===== config.mk =====
export PLATFORM = ihp-sg13g2
export DESIGN_NAME = rv32_fxmadd_pipe_unit_flat
export DESIGN_NICKNAME = d
export VERILOG_FILES = /design/src/rtl/rv32_fxmadd_pipe_unit_if.sv /design/src/rtl/rv32_fxmadd_pipe_unit.sv /design/src/flat_wrapper.sv
export SDC_FILE = /design/constraint.sdc
export NUM_CORES = 2
export LEC_CHECK = 0
export ABC_AREA = 1
export BUFFER_PORTS_ARGS = -buffer_cell sg13g2_buf_2
export CAP_MARGIN = 0
export CELL_PAD_IN_SITES_DETAIL_PLACEMENT = 1
export CELL_PAD_IN_SITES_GLOBAL_PLACEMENT = 1
export CORE_MARGIN = 30
export CORE_UTILIZATION = 50
export CTS_CLUSTER_SIZE = 8
export DETAILED_ROUTE_END_ITERATION = 7
export GPL_ROUTABILITY_DRIVEN = 1
export PLACE_DENSITY_LB_ADDON = 0.1
export SYNTH_ARGS = -nofsm -noshare
export SYNTH_HDL_FRONTEND = slang
export SYNTH_SLANG_ARGS = --single-unit

===== constraint.sdc =====
create_clock -name clk -period 6.8 [get_ports clk]
set_clock_uncertainty 0.2 [all_clocks]
set_input_delay 1.36 -clock clk [delete_from_list [all_inputs] [get_ports clk]]
set_output_delay 1.36 -clock clk [all_outputs]
set_load 0.01 [all_outputs]

===== src/rtl/rv32_fxmadd_pipe_unit_if.sv =====
// Handshake and data bundle for the fixed-point multiply-shift-add unit.
// The master issues ops and takes results; the slave is the unit itself.
interface rv32_fxmadd_pipe_unit_if #(
   parameter int XLEN    = 32,
   parameter int SCALE_W = $clog2(2*XLEN),
   parameter int TAG_W   = 5
);
   logic               in_valid;
   logic               in_ready;
   logic [XLEN-1:0]    mul_op_1;
   logic [XLEN-1:0]    mul_op_2;
   logic [XLEN-1:0]    add_op;
   logic [SCALE_W-1:0] scale;
   logic               round_en;
   logic               sat_en;
   logic [TAG_W-1:0]   in_tag;
   logic               out_valid;
   logic               out_ready;
   logic [XLEN-1:0]    result;
   logic [TAG_W-1:0]   out_tag;
   logic               overflow;

   modport master (
      output in_valid, mul_op_1, mul_op_2, add_op, scale, round_en, sat_en, in_tag, out_ready,
      input  in_ready, out_valid, result, out_tag, overflow
   );

   modport slave (
      input  in_valid, mul_op_1, mul_op_2, add_op, scale, round_en, sat_en, in_tag, out_ready,
      output in_ready, out_valid, result, out_tag, overflow
   );
endinterface


===== src/rtl/rv32_fxmadd_pipe_unit.sv =====
// Three-stage pipelined ((a*b) >>> scale) + c with optional rounding and saturation.
// Stages: S1 holds the product, S2 the rounded/shifted value, S3 the final result.
module rv32_fxmadd_pipe_unit #(
   parameter int XLEN         = 32,
   parameter int SCALE_W      = $clog2(2*XLEN),
   parameter int TAG_W        = 5,
   parameter bit LEGACY_TRUNC = 1'b0
) (
   input logic                    clk,
   input logic                    resetn,
   input logic                    flush,
   rv32_fxmadd_pipe_unit_if.slave bus
);
   localparam int PW = 2*XLEN;
   localparam int RW = 2*XLEN + 1;
   localparam int SW = 2*XLEN + 2;

   logic s1_valid, s2_valid, s3_valid;
   logic adv1, adv2, adv3, accept;

   logic signed [PW-1:0] s1_prod;
   logic [XLEN-1:0]      s1_c;
   logic [SCALE_W-1:0]   s1_scale;
   logic                 s1_round, s1_sat;
   logic [TAG_W-1:0]     s1_tag;

   logic signed [RW-1:0] s2_shifted;
   logic [XLEN-1:0]      s2_c;
   logic                 s2_sat;
   logic [TAG_W-1:0]     s2_tag;

   logic [XLEN-1:0]      s3_result;
   logic                 s3_ovf;
   logic [TAG_W-1:0]     s3_tag;

   logic signed [PW-1:0] full_prod, mul_prod;
   logic signed [RW-1:0] rnd_bias, rnd_in, shifted;
   logic signed [SW-1:0] sum;
   logic                 sum_ovf;
   logic [XLEN-1:0]      final_res;

   // Each stage moves forward when the stage after it is empty or draining itself.
   assign adv3   = s3_valid && bus.out_ready;
   assign adv2   = s2_valid && (!s3_valid || adv3);
   assign adv1   = s1_valid && (!s2_valid || adv2);
   assign bus.in_ready = !flush && (!s1_valid || adv1);
   assign accept = bus.in_valid && bus.in_ready;

   assign full_prod = $signed({{XLEN{bus.mul_op_1[XLEN-1]}}, bus.mul_op_1}) *
                      $signed({{XLEN{bus.mul_op_2[XLEN-1]}}, bus.mul_op_2});
   assign mul_prod  = LEGACY_TRUNC ? {{XLEN{full_prod[XLEN-1]}}, full_prod[XLEN-1:0]} : full_prod;

   always_comb begin
      rnd_bias = '0;
      if (s1_round && (s1_scale != '0)) begin
         rnd_bias = RW'(1) << (s1_scale - 1'b1);
      end
      rnd_in  = {s1_prod[PW-1], s1_prod} + rnd_bias;
      shifted = rnd_in >>> s1_scale;
   end

   // The sum fits in SW bits; it fits XLEN only when the bits above the XLEN sign agree with it.
   always_comb begin
      sum       = {s2_shifted[RW-1], s2_shifted} + {{(XLEN+2){s2_c[XLEN-1]}}, s2_c};
      sum_ovf   = sum[SW-1:XLEN-1] != {(SW-XLEN+1){sum[XLEN-1]}};
      final_res = sum[XLEN-1:0];
      if (s2_sat && sum_ovf) begin
         final_res = sum[SW-1] ? {1'b1, {(XLEN-1){1'b0}}} : {1'b0, {(XLEN-1){1'b1}}};
      end
   end

   always_ff @(posedge clk or negedge resetn) begin
      if (!resetn) begin
         s1_valid <= 1'b0;
         s2_valid <= 1'b0;
         s3_valid <= 1'b0;
      end else if (flush) begin
         s1_valid <= 1'b0;
         s2_valid <= 1'b0;
         s3_valid <= 1'b0;
      end else begin
         s1_valid <= accept || (s1_valid && !adv1);
         s2_valid <= adv1   || (s2_valid && !adv2);
         s3_valid <= adv2   || (s3_valid && !adv3);
      end
   end

   always_ff @(posedge clk or negedge resetn) begin
      if (!resetn) begin
         s1_prod    <= '0;
         s1_c       <= '0;
         s1_scale   <= '0;
         s1_round   <= 1'b0;
         s1_sat     <= 1'b0;
         s1_tag     <= '0;
         s2_shifted <= '0;
         s2_c       <= '0;
         s2_sat     <= 1'b0;
         s2_tag     <= '0;
         s3_result  <= '0;
         s3_ovf     <= 1'b0;
         s3_tag     <= '0;
      end else if (!flush) begin
         if (accept) begin
            s1_prod  <= mul_prod;
            s1_c     <= bus.add_op;
            s1_scale <= bus.scale;
            s1_round <= bus.round_en;
            s1_sat   <= bus.sat_en;
            s1_tag   <= bus.in_tag;
         end
         if (adv1) begin
            s2_shifted <= shifted;
            s2_c       <= s1_c;
            s2_sat     <= s1_sat;
            s2_tag     <= s1_tag;
         end
         if (adv2) begin
            s3_result <= final_res;
            s3_ovf    <= sum_ovf;
            s3_tag    <= s2_tag;
         end
      end
   end

   assign bus.out_valid = s3_valid;
   assign bus.result    = s3_result;
   assign bus.out_tag   = s3_tag;
   assign bus.overflow  = s3_ovf;
endmodule


===== src/flat_wrapper.sv =====
// flat-port wrapper written by rule: the top's interface ports become plain ports
module rv32_fxmadd_pipe_unit_flat 
#(
   parameter int XLEN         = 32,
   parameter int SCALE_W      = $clog2(2*XLEN),
   parameter int TAG_W        = 5,
   parameter bit LEGACY_TRUNC = 1'b0
)
  (clk, resetn, flush, bus_in_valid, bus_mul_op_1, bus_mul_op_2, bus_add_op, bus_scale, bus_round_en, bus_sat_en, bus_in_tag, bus_out_ready, bus_in_ready, bus_out_valid, bus_result, bus_out_tag, bus_overflow);
  rv32_fxmadd_pipe_unit_if #(.XLEN(XLEN), .SCALE_W(SCALE_W), .TAG_W(TAG_W)) bus_i ();
  input logic clk;
  input logic resetn;
  input logic flush;
  input wire logic [$bits(bus_i.in_valid)-1:0] bus_in_valid;
  input wire logic [$bits(bus_i.mul_op_1)-1:0] bus_mul_op_1;
  input wire logic [$bits(bus_i.mul_op_2)-1:0] bus_mul_op_2;
  input wire logic [$bits(bus_i.add_op)-1:0] bus_add_op;
  input wire logic [$bits(bus_i.scale)-1:0] bus_scale;
  input wire logic [$bits(bus_i.round_en)-1:0] bus_round_en;
  input wire logic [$bits(bus_i.sat_en)-1:0] bus_sat_en;
  input wire logic [$bits(bus_i.in_tag)-1:0] bus_in_tag;
  input wire logic [$bits(bus_i.out_ready)-1:0] bus_out_ready;
  output wire logic [$bits(bus_i.in_ready)-1:0] bus_in_ready;
  output wire logic [$bits(bus_i.out_valid)-1:0] bus_out_valid;
  output wire logic [$bits(bus_i.result)-1:0] bus_result;
  output wire logic [$bits(bus_i.out_tag)-1:0] bus_out_tag;
  output wire logic [$bits(bus_i.overflow)-1:0] bus_overflow;
  assign bus_i.in_valid = bus_in_valid;
  assign bus_i.mul_op_1 = bus_mul_op_1;
  assign bus_i.mul_op_2 = bus_mul_op_2;
  assign bus_i.add_op = bus_add_op;
  assign bus_i.scale = bus_scale;
  assign bus_i.round_en = bus_round_en;
  assign bus_i.sat_en = bus_sat_en;
  assign bus_i.in_tag = bus_in_tag;
  assign bus_i.out_ready = bus_out_ready;
  assign bus_in_ready = bus_i.in_ready;
  assign bus_out_valid = bus_i.out_valid;
  assign bus_result = bus_i.result;
  assign bus_out_tag = bus_i.out_tag;
  assign bus_overflow = bus_i.overflow;
  rv32_fxmadd_pipe_unit #(.XLEN(XLEN), .SCALE_W(SCALE_W), .TAG_W(TAG_W), .LEGACY_TRUNC(LEGACY_TRUNC)) u_core (.clk(clk), .resetn(resetn), .flush(flush), .bus(bus_i));
endmodule

==> impl_table.tex <==
\begin{tabular}{lr}
\hline
Metric & Value \\
\hline
\multicolumn{2}{l}{\textbf{Clock tree}} \\
\quad Clock transition at the registers of the reported paths & 0.03 ns \\
\quad Clk Tree Root Cell & sg13g2\_buf\_16 \\
\quad Latest clock arrival within the worst-skew pair & 0.28 ns \\
\quad Cts-stage hold buffer count & 0 \\
\quad Cts bufs inserted & 41 \\
\quad Clock tree from TritonCTS & done \\
\quad Bufs on Longest Clock Path & 3 \\
\quad Clk sink count & 252 \\
\quad H-tree level count & 3 \\
\multicolumn{2}{l}{\textbf{Drt}} \\
\quad Via density per instance & 5.84 \\
\quad Wire length per cell after detailed routing & 25.0 um \\
\quad Metal2 layer wirelength in the final routing & 159000 um \\
\quad Drt first-iter violations & 3044 \\
\quad Length of routed Metal3 wiring & 112000 um \\
\quad Vias after detailed routing & 65600 \\
\quad Detailed-routed wire length on Metal4 & 10500 um \\
\quad Post-route antenna net violation count & 0 \\
\quad DRC viols & 0 \\
\quad Total Wirelength & 281000 um \\
\quad Drt first pass iters & 6 \\
\multicolumn{2}{l}{\textbf{Synth}} \\
\quad Flop and latch count out of synthesis & 252 \\
\quad Netlist Area Pre-Place & 119000 um2 \\
\quad Number of warning messages in the yosys log & 1 \\
\quad Post-synth cell types & 38 \\
\quad Register area share after synthesis & 0.104 \\
\quad Number of cells produced by synthesis & 10900 \\
\quad Nets in the synthesized netlist & 11100 \\
\quad Synthesized area divided by synthesized cell count & 10.8 um2 \\
\multicolumn{2}{l}{\textbf{Job}} \\
\quad Max-capacitance violation count & 0 \\
\multicolumn{2}{l}{\textbf{Critical path}} \\
\quad Depth of the worst register-to-register path & 55 \\
\quad Cell with the biggest individual delay on the critical path & sg13g2\_buf\_1 \\
\quad Most prevalent standard cell on the critical path & sg13g2\_nand2\_2 \\
\quad Kind of end point of the critical path & flip-flop \\
\quad CP arrival & 6.41 ns \\
\quad CP peak stage delay & 0.25 ns \\
\quad Required time worst endpoint & 6.76 ns \\
\quad Startpoint type of the worst setup path & primary input \\
\quad Largest fanout on the critical path & 8 \\
\quad Type of the worst setup path & primary input to flip-flop \\
\multicolumn{2}{l}{\textbf{Floorplanning}} \\
\quad Initial core utilization & 0.504 \\
\quad DIE HEIGHT & 547 um \\
\quad Number of well taps & 0 \\
\quad Number of cell rows & 128 \\
\quad Boundary pin count & 154 \\
\quad Die X-Extent & 547 um \\
\quad Total die area & 299000 um2 \\
\quad Placeable core region & 235000 um2 \\
\multicolumn{2}{l}{\textbf{STA}} \\
\quad Final period utilization & 0.950 \\
\quad Slew at the pin closest to its max-slew limit & 0.504 ns \\
\quad Maximum clock frequency & 155 MHz \\
\quad Worst slew margin & 0.799 \\
\quad RSZ-0062 raised after global routing & true \\
\quad Final worst setup slack & 0.342 ns \\
\quad Total count of max-transition violations in the final report & 0 \\
\quad Hold Fails Final Rpt & 0 \\
\quad Max-fanout violation count & 0 \\
\quad Total setup violations reported at the end of the flow & 0 \\
\quad Clock period minus worst slack & 6.46 ns \\
\multicolumn{2}{l}{\textbf{GRT}} \\
\quad Maximum number of pins on one net before global-route repair & 9 \\
\quad GRT Total Usage & 0.119 \\
\quad Total congestion overflow after global routing & 0 \\
\quad Initial antenna violation count & 1 \\
\quad Vias in the first global route & 67900 \\
\quad Wire length of the first global-routing pass & 441000 um \\
\multicolumn{2}{l}{\textbf{Outcome}} \\
\quad Outcome & finished, final reports clean \\
\multicolumn{2}{l}{\textbf{Final layout}} \\
\quad Net count, final & 11400 \\
\quad Core utilization of the finished layout & 0.502 \\
\quad Antenna diode count & 0 \\
\quad Final design instance area without fill & 118000 um2 \\
\quad Share of layout cells above drive strength 1 & 0.0735 \\
\quad Area growth from synthesis to layout & -0.294\% \\
\multicolumn{2}{l}{\textbf{Hold path}} \\
\quad Depth of the worst hold-timing path & 2 \\
\quad Worst hold path class & flip-flop to flip-flop \\
\multicolumn{2}{l}{\textbf{Placed design}} \\
\quad Worst slack at placement & -0.0538 ns \\
\quad Dpl hpwl & 250000 um \\
\quad Final Wtd Congestion & 0.510 \\
\quad Port Buffer Count & 153 \\
\quad Area after DPL & 116000 um2 \\
\hline
\end{tabular}
==> layer usage <==
layer / global-route usage / share of wire / vias to the layer above
Metal5: 0 / 0.00029 / -
Metal4: 0.00543 / 0.037 / 14
Metal3: 0.175 / 0.40 / 1155
Metal2: 0.307 / 0.56 / 29900
Metal1: - / - / 34600
==> layout make-up <==
cell class	count	area, um2
Fill cell	19000	117000
Multi-Input combinational cell	9022	90800
Sequential cell	252	12300
Timing Repair Buffer	831	7070
Inverter	1102	6120
Clock buffer	42	1880
Clock inverter	1	5.44
==> critical path: cells and delay by family <==
family | cells | cell delay, ns
AO/OA/AOI/OAI | 2 | 0.31
XOR/XNOR | 14 | 2.43
buffers and inverters | 7 | 0.93
AND/OR/NAND/NOR | 21 | 1.33
==> Yosys cell counts (all sizes together) <==
| library cell | count | share of area |
|---|---|---|
| nand2 | 2371 | 0.15 |
| xor2 | 1248 | 0.15 |
| nor2 | 1222 | 0.076 |
| inv | 1102 | 0.052 |
| a21oi | 983 | 0.076 |
| xnor2 | 971 | 0.12 |
| buf | 571 | 0.078 |
| nand3 | 426 | 0.033 |
| o21ai | 376 | 0.029 |
| a21o | 328 | 0.035 |
| and2 | 327 | 0.025 |
| nand2b | 303 | 0.024 |
| nor2b | 262 | 0.020 |
| dfrbpq | 252 | 0.10 |
| nor3 | 65 | 0.0055 |
| a22oi | 47 | 0.0043 |
| mux2 | 32 | 0.0049 |
| or2 | 19 | 0.0015 |
| a221oi | 16 | 0.0020 |
| nand3b | 12 | 0.0013 |
| nand4 | 10 | 0.00092 |
| and3 | 2 | 0.00021 |
| dlygate4sd2 | 2 | 0.00024 |
| nor4 | 2 | 0.00018 |
==> what timing repair did <==
action                     in CTS  in global routing
setup endpoints to repair       0                 14
resized for setup               0                 30
setup buffers                   0                 39
==> registers in the layout (all words and copies together), names as in the netlist, 6 cells and up <==
name,cells
u_core.s2_c,32
u_core.s1_prod,64
u_core.bus.result,32
u_core.s1_c,32
u_core.s2_shifted,64
u_core.s1_scale,6
==> placed cells by master (no fill, tap or decap), types with 30 or more instances in the layout <==
master / instances
sg13g2_nand2_2: 303
sg13g2_nor2_1: 1166
sg13g2_inv_1: 1048
sg13g2_mux2_1: 30
sg13g2_buf_8: 32
sg13g2_dfrbpq_1: 252
sg13g2_and2_1: 327
sg13g2_inv_2: 49
sg13g2_xnor2_1: 971
sg13g2_nor3_1: 56
sg13g2_nand2_1: 2068
sg13g2_buf_2: 246
sg13g2_buf_1: 542
sg13g2_xor2_1: 1248
sg13g2_a21o_1: 328
sg13g2_nand3_1: 426
sg13g2_nor2b_1: 248
sg13g2_nor2_2: 56
sg13g2_o21ai_1: 376
sg13g2_a21oi_1: 959
sg13g2_buf_16: 41
sg13g2_nand2b_1: 276
sg13g2_a22oi_1: 47
==> kinds of logic (layout without fill, tap and decap cells) <==
logic type      Yosys count  count (layout)  share of synthesized area
compound gates         1750            1750                      0.146
simple gates           5021            5021                      0.343
xor+xnor               2219            2219                      0.272
flops                   252             252                      0.104
mux                      32              32                    0.00493
buf+inv                1675            1976                      0.130
==> stage by stage <==
step	cells	hold WS, ns	TNS, ns
finish	11300	0.0894	0
global route	11300	0.106	-0.188
CTS	11200	0.0930	0
detailed placement	11200	0.0856	-0.123
global placement	11200	0.0778	0
floorplan	10900	0.0665	0
==> worst paths after layout <==
check / from / to / slack (ns)
max reg2reg: u_core.s1_scale[2]$_DFFE_PN0P_ / u_core.s2_shifted[22]$_DFFE_PN0P_ / 0.88
max in group asynchronous: resetn / u_core.s2_shifted[55]$_DFFE_PN0P_ / 3.91
min: u_core.s1_c[27]$_DFFE_PN0P_ / u_core.s1_c[27]$_DFFE_PN0P_ / 0.09
min in group asynchronous: resetn / u_core.bus.result[25]$_DFFE_PN0P_ / 1.11
min reg2reg: u_core.s1_c[27]$_DFFE_PN0P_ / u_core.s1_c[27]$_DFFE_PN0P_ / 0.09
max: bus_mul_op_2[12] / u_core.s1_prod[63]$_DFFE_PN0P_ / 0.34
Power is not shown: default switching activity piles up to over one toggle a cycle in this logic, so the estimate is an artifact.
